$ cat config.mk
export PLATFORM = asap7
export DESIGN_NAME = mux_rr_arbiter
export DESIGN_NICKNAME = d
export VERILOG_FILES = /design/src/rtl/mux_rr_arbiter.sv
export SDC_FILE = /design/constraint.sdc
export NUM_CORES = 1
export LEC_CHECK = 0
export BUFFER_PORTS_ARGS = -buffer_cell BUFx3_ASAP7_75t_R
export CAP_MARGIN = 20
export CORE_MARGIN = 0.5
export CORE_UTILIZATION = 55
export CORNER = BC
export CTS_BUF_LIST = BUFx2_ASAP7_75t_R
export CTS_CLUSTER_DIAMETER = 30
export DETAILED_ROUTE_END_ITERATION = 8
export GPL_ROUTABILITY_DRIVEN = 0
export PLACE_DENSITY = 0.95
export RECOVER_POWER = 100
export SYNTH_ARGS = -nofsm -noshare
export SYNTH_HDL_FRONTEND = slang
export SYNTH_HIERARCHICAL = 1
export SYNTH_MINIMUM_KEEP_SIZE = 0
export SYNTH_SLANG_ARGS = --single-unit
$ cat constraint.sdc
# times in ps, capacitances in fF
create_clock -name clk -period 320 [get_ports clk]
set_clock_uncertainty 20 [all_clocks]
set_input_delay 64 -clock clk [delete_from_list [all_inputs] [get_ports clk]]
set_output_delay 64 -clock clk [all_outputs]
set_load 5 [all_outputs]
$ cat src/rtl/mux_rr_arbiter.sv
// Two-requester round-robin arbiter driving the shared WIDTH-bit 2:1 output mux.
// Grants are bounded to MAX_BURST beats per tenure; handover has no idle bubble.

module muxb_lane (
  input  logic a,
  input  logic b,
  input  logic s,
  output logic y
);
  assign y = s ? b : a;
endmodule

module mux_rr_arbiter #(
  parameter int WIDTH     = 4,
  parameter int MAX_BURST = 4
) (
  input  logic             clk,
  input  logic             rst_n,
  input  logic             req0,
  input  logic             req1,
  input  logic [WIDTH-1:0] d0,
  input  logic [WIDTH-1:0] d1,
  input  logic             out_ready,
  output logic             gnt0,
  output logic             gnt1,
  output logic             sel,
  output logic [WIDTH-1:0] y,
  output logic             out_valid,
  output logic [3:0]       beat_cnt
);

  typedef enum logic [1:0] {IDLE, G0, G1} state_t;

  localparam logic [3:0] LAST_BEAT = 4'(MAX_BURST - 1);

  state_t     state, state_nxt;
  logic       last, last_nxt;
  logic       sel_q, sel_nxt;
  logic [3:0] cnt, cnt_nxt;
  logic       xfer;

  assign gnt0      = (state == G0);
  assign gnt1      = (state == G1);
  assign sel       = sel_q;
  assign beat_cnt  = cnt;
  assign out_valid = (gnt0 & req0) | (gnt1 & req1);
  assign xfer      = out_valid & out_ready;

  for (genvar i = 0; i < WIDTH; i++) begin : g_lane
    muxb_lane u_lane (
      .a (d0[i]),
      .b (d1[i]),
      .s (sel_q),
      .y (y[i])
    );
  end

  always_ff @(posedge clk) begin
    if (!rst_n) begin
      state <= IDLE;
      last  <= 1'b1;
      sel_q <= 1'b0;
      cnt   <= '0;
    end else begin
      state <= state_nxt;
      last  <= last_nxt;
      sel_q <= sel_nxt;
      cnt   <= cnt_nxt;
    end
  end

  always_comb begin
    state_nxt = state;
    last_nxt  = last;
    cnt_nxt   = cnt;
    sel_nxt   = sel_q;
    case (state)
      IDLE: begin
        cnt_nxt = '0;
        // on a tie the requester that was not granted last wins
        if (req0 && (!req1 || last)) state_nxt = G0;
        else if (req1)               state_nxt = G1;
      end
      G0: begin
        if (!req0 || (xfer && cnt == LAST_BEAT)) begin
          last_nxt = 1'b0;
          cnt_nxt  = '0;
          if (req1)      state_nxt = G1;
          else if (req0) state_nxt = G0;
          else           state_nxt = IDLE;
        end else if (xfer) begin
          cnt_nxt = cnt + 4'd1;
        end
      end
      G1: begin
        if (!req1 || (xfer && cnt == LAST_BEAT)) begin
          last_nxt = 1'b1;
          cnt_nxt  = '0;
          if (req0)      state_nxt = G0;
          else if (req1) state_nxt = G1;
          else           state_nxt = IDLE;
        end else if (xfer) begin
          cnt_nxt = cnt + 4'd1;
        end
      end
      default: begin
        state_nxt = IDLE;
        cnt_nxt   = '0;
      end
    endcase
    // select only moves with a grant; IDLE keeps the previous path
    if (state_nxt == G0)      sel_nxt = 1'b0;
    else if (state_nxt == G1) sel_nxt = 1'b1;
  end

endmodule

==> results.toml, run 1 <==
[setup_path]
crit_chain = "INVx1, AND3x2, OR2x2, BUFx2"
regToRegStartpoint = "beat_cnt[3]"
critPathCaptureType = "primary output"
critical_path_class = "reg -> out"
critPathMaxStageDelay_ps = 56
required_ps = 236
crit_path_max_fanout = 10
arrival_ps = 169
startpoint = "state[1]"
crit_family = "flip-flops"
cp.buffers_inverters = 2
crit_path_top_delay_cell = "DFFHQNx1"
cp-start-kind = "flip-flop"

[global_routing]
grtUsageTotal_pct = 9.63
grt_pass1_vias = 725
grt_pass1_wl_um = 279
overflow = 0
grt_max_degree = 11

[cts]
numCtsBuffers = 3
clk_pin_slew_ps = 11
h-tree-depth = 1
cts_resized = 0
clockBufferDepth = 2
cts_tree = "done"
clockRootBuffer = "BUFx2"
cts_num_sinks = 8
cts_setup_buffers = 0
clk_latency_ps = 28
postCtsHoldBufs = 0

[synth]
yosys.area.top_type = "DFFHQNx1"
netlist_area_um2 = 8.82
synth_top_area_share_pct = 26.4
syn_avg_cell_area_um2 = 0.116
syn_inst = 76
synth_seq_cells = 8
synth_nets = 89
synth_area_leaders = "DFFHQNx1 26%, OA211x2 9.3%, INVx1 6.9%"
ys_seq_area_share_pct = 26.4
yosys_warnings = 36
synth_cell_type_count = 26

[layout]
area_growth_pct = 30.9
finalNetCount = 116
regArea_um2 = 2.33
multi_input_area_um2 = 5.48
mostFrequentLayoutCell = "BUFx2"
drive_gt1_share_pct = 62.4
n_fill_cell = 93
layout_common_cells = "15 x BUFx2, 14 x INVx1, 12 x BUFx3, 8 x DFFHQNx1, 7 x OA211x2"
antenna_cells = 0

[power]
swShare_pct = 30.7
pwr-share-comb_pct = 31.8
power.leakage_nw = 7.80
p_switching_mw = 0.0300
seqPwrFrac_pct = 42.5
internal_power_mw = 0.0679
clockPowerShare_pct = 25.8
p_total_mw = 0.0980
power_density_nw_per_um2 = 8480
peakVddDrop_v = 0.00196

[timing]
relSlewSlack_pct = 82.2
clock.fmax_mhz = 3950
slew_violations = 0
period_share_pct = 79.2
min_period_ps = 253
finalSetupTns_ps = 0
tightest_slew_ps = 57.0
hold_viol = 0
finalSetupViolCount = 0
rsz0062_at_grt = "false"

[floorplan]
die_area_um2 = 25.0
start_util_pct = 59.2
fp.coreArea_um2 = 14.9
io_pins = 25
row_count = 14
fp.dieW_um = 5.00
die_y_um = 5.00

[place]
hpwl_um = 137
numPortBuffers = 24

[routing]
drtIter0Drc = 6
totalWireLength_um = 161
vias = 748
first_pass_iters = 2
avgRoutedWirePerCell_um = 1.25
ant_nets = 0
drt_drc_violations_left = 0
via_per_inst = 5.80

[run_status]
outcome = "completed"

[min_path]
hold_class = "in -> reg"
hold_start = "rst_n"

[run]
maxCapViolCount = 0
==> final cells by class <==
cell class	count	share of cell area [%]
Clock buffer	3	1.89
Inverter	16	6.69
Multi-Input combinational cell	50	47.5
Sequential cell	8	20.2
Tap cell	28	7.07
Timing Repair Buffer	24	16.7
==> worst paths after layout <==
path | slack [ps] | cells after the start | endpoint
max reg2reg | 119 | 5 | sel
min | 23 | 2 | last
min reg2reg | 33 | 2 | last
max | 67 | 4 | out_valid
==> worst register-to-register path, stage by stage (launching register included) <==
cell and delay, ps:
DFFHQNx1 53, INVx4 8, OR5x1 34, OR5x1 33
OA211x2 27, OA211x2 22
==> metal layers <==
| metal | GRT usage, % | up-vias | wire, µm |
|---|---|---|---|
| M2 | 19.7 | 399 | 63 |
| M1 | - | 306 | - |
| M5 | 5.86 | 0 | 7 |
| M3 | 19.0 | 33 | 79 |
| M7 | 0 | - | 0 |
| M6 | 0 | 0 | 0 |
| M4 | 2.44 | 10 | 10 |
==> sequential cells by signal, indices dropped and copies added (netlist names) <==
register and count:
beat_cnt 4, last 1, sel 1, state 2
==> power by group through the flow <==
stage | clock (mW) | combinational, mW | sequential, mW
4_1_cts | 0.0256 | 0.0326 | 0.0416
2_1_floorplan | 0 | 0.0235 | 0.0413
3_5_place_dp | 0 | 0.0325 | 0.0427
3_3_place_gp | 0 | 0.0321 | 0.0427
6_report | 0.0253 | 0.0311 | 0.0416
5_1_grt | 0.0273 | 0.0323 | 0.0417
==> cell usage after synthesis <==
| cell type | instances |
|---|---|
| DFFHQNx1 | 8 |
| NOR2x1 | 4 |
| OA21x2 | 5 |
| NOR3x1 | 1 |
| OAI21x1 | 1 |
| AND4x2 | 2 |
| BUFx4f | 2 |
| AND2x4 | 4 |
| NAND2x1 | 2 |
| AOI21x1 | 1 |
| AND4x1 | 1 |
| AO21x2 | 4 |
| AND3x1 | 1 |
| INVx4 | 1 |
| OR2x2 | 1 |
| AND5x1 | 1 |
| OA211x2 | 7 |
| AO21x1 | 1 |
| OR3x2 | 1 |
| OR3x1 | 1 |
| AND3x2 | 1 |
| INVx3 | 1 |
| AND2x2 | 6 |
| XNOR2x2 | 3 |
| OR5x1 | 2 |
| INVx1 | 14 |
==> cell families after synthesis <==
logic type / Yosys count / synth area share [%]
AO/OA/AOI/OAI: 19 / 23.3
XOR/XNOR: 3 / 5.45
AND/OR/NAND/NOR: 28 / 33.4
buffers and inverters: 18 / 11.4
flip-flops: 8 / 26.4
==> metrics by stage <==
stage               hold slack [ps]  cells  util (%)  instance area, µm²  setup WS [ps]
floorplan                      30.4     76         -                8.82            106
CTS                            22.7    129      78.7                11.7           69.5
finish                         23.5    129      77.5                11.5           66.6
global placement               32.4    126      77.2                11.5           89.9
global route                   22.6    129      77.5                11.5           58.4
detailed placement             32.9    126      77.2                11.5           87.1
(Power assumes the default switching activity.)
==> run 2, diff against run 1 <==
Settings changed: CORE_UTILIZATION 55 to 51, PLACE_DENSITY 0.95 to 0.9.
Clock period 320 ps to 240 ps, I/O delays scaled along.
==> results.toml, run 2 (synthesis results as in run 1) <==
[floorplan]
row_count = 15
fp.coreArea_um2 = 16.6
start_util_pct = 53.1
die_y_um = 5.16
fp.dieW_um = 5.16
die_area_um2 = 26.6
io_pins = 25

[layout]
finalNetCount = 117
mostFrequentLayoutCell = "BUFx2"
area_growth_pct = 32.4
antenna_cells = 0
largest_reg_flops = 4
drive_gt1_share_pct = 61.8
layout_common_cells = "15 x BUFx2, 14 x INVx1, 13 x BUFx3, 8 x DFFHQNx1, 7 x OA211x2"
postLayoutCoreUtil_pct = 70.3

[cts]
clk_pin_slew_ps = 10
postCtsHoldBufs = 0
cts_tree = "done"
cts_resized = 0
clockBufferDepth = 2
clk_latency_ps = 27
clockRootBuffer = "BUFx2"
cts_num_sinks = 8
numCtsBuffers = 3
cts_setup_buffers = 0
h-tree-depth = 1

[setup_path]
crit_chain = "INVx1, AND3x1, OR2x2, BUFx2"
r2r-end = "sel"
arrival_ps = 156
crit_path_top_delay_cell = "DFFHQNx1"
critical_path_class = "reg -> out"
critPathCaptureType = "primary output"
critPathMaxStageDelay_ps = 46
reg2regPathDepth = 5
regToRegStartpoint = "beat_cnt[3]"
ff2ff_setup_slack_ps = 40
cp-start-kind = "flip-flop"
required_ps = 172
crit_path_max_fanout = 6

[routing]
totalWireLength_um = 157
via_per_inst = 5.42
avgRoutedWirePerCell_um = 1.19
dr_wl_m3_um = 71
m4_length_um = 7
drtIter0Drc = 14
first_pass_iters = 2
wl_m2_um = 64
vias = 716
drt_drc_violations_left = 0
ant_nets = 0

[power]
power.leakage_nw = 7.89
power_density_nw_per_um2 = 11100
peakVddDrop_v = 0.00323
p_total_mw = 0.130

[timing]
hold_viol = 0
period_share_pct = 93.3
finalSetupViolCount = 0
slew_violations = 0
tightest_slew_ps = 59.3
relSlewSlack_pct = 81.5
rsz0062_at_grt = "false"
finalSetupTns_ps = 0
min_period_ps = 224
hold-worst-slack_ps = 7.80
clock.fmax_mhz = 4460

[min_path]
min_path_cells = 2
hold_start = "rst_n"
holdPathEnd = "last"
hold_class = "in -> reg"

[global_routing]
grt_max_degree = 11
overflow = 0
grt_pass1_wl_um = 262
grt_pass1_vias = 712
grtUsageTotal_pct = 7.58

[run_status]
outcome = "completed"

[place]
hpwl_um = 130
numPortBuffers = 24

[run]
maxCapViolCount = 0
## run 2: changes by cell type in the layout (fill, tap and decap cells not counted)
cell	delta
AND3x2	-1
AND3x1	+1
BUFx3	+1
## run 2: how the worst max path moves through the flow
| stage | from | endpoint | slack [ps] | depth (start not counted) |
|---|---|---|---|---|
| 2_1_floorplan | beat_cnt[3] | sel | 35 | 5 |
| 3_3_place_gp | out_ready | sel | 26 | 6 |
| 3_5_place_dp | out_ready | sel | 25 | 6 |
| 4_1_cts | state[0] | out_valid | 22 | 3 |
| 5_1_grt | state[1] | out_valid | 12 | 4 |
| 6_report | state[1] | out_valid | 16 | 4 |
## run 2: layout make-up
type	instances	area (µm²)
multi-input combinational	50	5.47
fill	106	4.94
sequential	8	2.33
timing repair buffer	25	2.01
tap	30	0.875
inverter	16	0.773
clock buffer	3	0.219
## run 2: per-stage QoR
| stage | instances | cell area [µm²] | setup WS [ps] |
|---|---|---|---|
| 6_report | 132 | 11.7 | 16.0 |
| 5_1_grt | 132 | 11.7 | 11.5 |
| 4_1_cts | 132 | 11.9 | 21.5 |
| 3_5_place_dp | 129 | 11.6 | 25.0 |
| 3_3_place_gp | 129 | 11.6 | 26.4 |
| 2_1_floorplan | 76 | 8.82 | 35.2 |
## run 2: report_power, final
part	total, mW	internal (mW)	switching, mW
Clock	0.0325	0.0167	0.0158
Combinational	0.0425	0.0216	0.0209
Sequential	0.0550	0.0527	0.00228
Total	0.130	0.0910	0.0390
## run 2: per-layer routing
layer | up-vias | global-route usage [%] | share of wire [%]
M1 | 308 | - | -
M2 | 342 | 16.6 | 41
M3 | 44 | 13.9 | 45
M4 | 22 | 1.58 | 4.5
M5 | 0 | 5.25 | 8.3
M6 | 0 | 0 | 0
M7 | - | 0 | 0
## run 2: critical path, delay by kind of cell, from the launching register on
kind | cells | cell delay [ps]
buf+inv | 2 | 34
flops | 1 | 46
simple gates | 2 | 48
==> run 3, diff against run 2 <==
Settings changed: HOLD_SLACK_MARGIN set to 10.0.
==> results.toml, run 3 (synthesis results as in run 1) <==
[setup_path]
crit_path_max_fanout = 6
arrival_ps = 156
critPathCaptureType = "primary output"
crit_path_top_delay_cell = "DFFHQNx1"
cp-start-kind = "flip-flop"
critPathMaxStageDelay_ps = 46
ff2ff_setup_slack_ps = 39
crit_chain = "INVx1, AND3x1, OR2x2, BUFx2"
critical_path_class = "reg -> out"
reg2regPathDepth = 5
r2r-end = "sel"
required_ps = 172
regToRegStartpoint = "beat_cnt[3]"

[global_routing]
grt_pass1_wl_um = 263
grt_max_degree = 11
grt_pass1_vias = 721
grtUsageTotal_pct = 7.61
use_m2_pct = 16.8
busiest_layer = "M2"
m3_usage_pct = 14.2
overflow = 0
use_m4_pct = 1.58

[run_status]
outcome = "completed"

[cts]
cts_num_sinks = 8
clockRootBuffer = "BUFx2"
h-tree-depth = 1
numCtsBuffers = 3
clockBufferDepth = 2
clk_latency_ps = 27
cts_resized = 0
cts_tree = "done"
clk_pin_slew_ps = 10

[place]
numPortBuffers = 24
place_ws_ps = 25.0
place_inst = 129
hpwl_um = 130

[timing]
slew_violations = 0
relSlewSlack_pct = 81.5
min_period_ps = 224
rsz0062_at_grt = "false"
period_share_pct = 93.3
tightest_slew_ps = 59.4
clock.fmax_mhz = 4460
finalSetupViolCount = 0
layout_setup_ws_ps = 16.0
finalSetupTns_ps = 0
hold_viol = 0

[power]
swShare_pct = 30.0
p_total_mw = 0.130
power_density_nw_per_um2 = 11100
p_switching_mw = 0.0392
peakVddDrop_v = 0.00324
power.leakage_nw = 7.93
internal_power_mw = 0.0913
pwr-share-comb_pct = 32.9
seqPwrFrac_pct = 42.2
clockPowerShare_pct = 24.9

[floorplan]
row_count = 15
start_util_pct = 53.1
fp.dieW_um = 5.16
die_area_um2 = 26.6
fp.coreArea_um2 = 16.6
io_pins = 25
die_y_um = 5.16

[layout]
postLayoutCoreUtil_pct = 70.7
area_growth_pct = 33.2
drive_gt1_share_pct = 62.1
antenna_cells = 0
largest_reg_flops = 4
layout_common_cells = "16 x BUFx2, 14 x INVx1, 13 x BUFx3, 8 x DFFHQNx1, 7 x OA211x2"
layout.cells.non_filler = 133
finalNetCount = 118
n_fill_cell = 105
mostFrequentLayoutCell = "BUFx2"

[min_path]
hold_start = "rst_n"
hold_class = "in -> reg"
min_path_cells = 3
holdPathEnd = "last"

[routing]
via_per_inst = 5.43
totalWireLength_um = 157
first_pass_iters = 2
ant_nets = 0
drtIter0Drc = 12
avgRoutedWirePerCell_um = 1.18
vias = 722
drt_drc_violations_left = 0

[run]
maxCapViolCount = 0
==> run 3: timing repair <==
action                    in CTS  in global routing
hold endpoints to repair       1                  0
setup buffers                  0                  0
hold buffers                   1                  0
==> run 3: final cells by class <==
class	instances	area, µm²	area share [%]
Sequential cell	8	2.33	19.9
Clock buffer	3	0.219	1.86
Inverter	16	0.773	6.58
Multi-Input combinational cell	50	5.47	46.5
Timing Repair Buffer	26	2.08	17.7
Tap cell	30	0.875	7.44
==> run 3: worst max-delay path: cells and delay by family, from the launching register on <==
kind          cells  cell delay [ps]
simple gates      2               48
flops             1               46
buf+inv           2               34
==> run 3: metrics by stage <==
| stage | instance area [µm²] | hold WS [ps] |
|---|---|---|
| 4_1_cts | 11.9 | 19.1 |
| 5_1_grt | 11.8 | 19.0 |
| 3_5_place_dp | 11.6 | 32.8 |
| 2_1_floorplan | 8.82 | 22.6 |
| 6_report | 11.8 | 19.4 |
| 3_3_place_gp | 11.6 | 32.7 |
==> run 3: power by group through the flow <==
| stage | Clock [mW] | Sequential [mW] | Combinational [mW] |
|---|---|---|---|
| finish | 0.0325 | 0.0550 | 0.0429 |
| global route | 0.0342 | 0.0551 | 0.0445 |
| detailed placement | 0 | 0.0563 | 0.0446 |
| floorplan | 0 | 0.0551 | 0.0313 |
| global placement | 0 | 0.0563 | 0.0441 |
| CTS | 0.0328 | 0.0550 | 0.0450 |
==> run 3: worst max-delay path by stage <==
stage                            from         to  slack [ps]  cells after the start
after floorplan           beat_cnt[3]        sel          35                      5
after global placement      out_ready        sel          26                      6
after detailed placement    out_ready        sel          25                      6
after CTS                    state[0]  out_valid          22                      3
after global routing         state[1]  out_valid          12                      4
final                        state[1]  out_valid          16                      4
==> run 3: layer usage <==
layer / routed length (µm) / vias up
M1: - / 310
M2: 65 / 346
M3: 72 / 44
M4: 7 / 22
M5: 12 / 0
M6: 0 / 0
M7: 0 / -
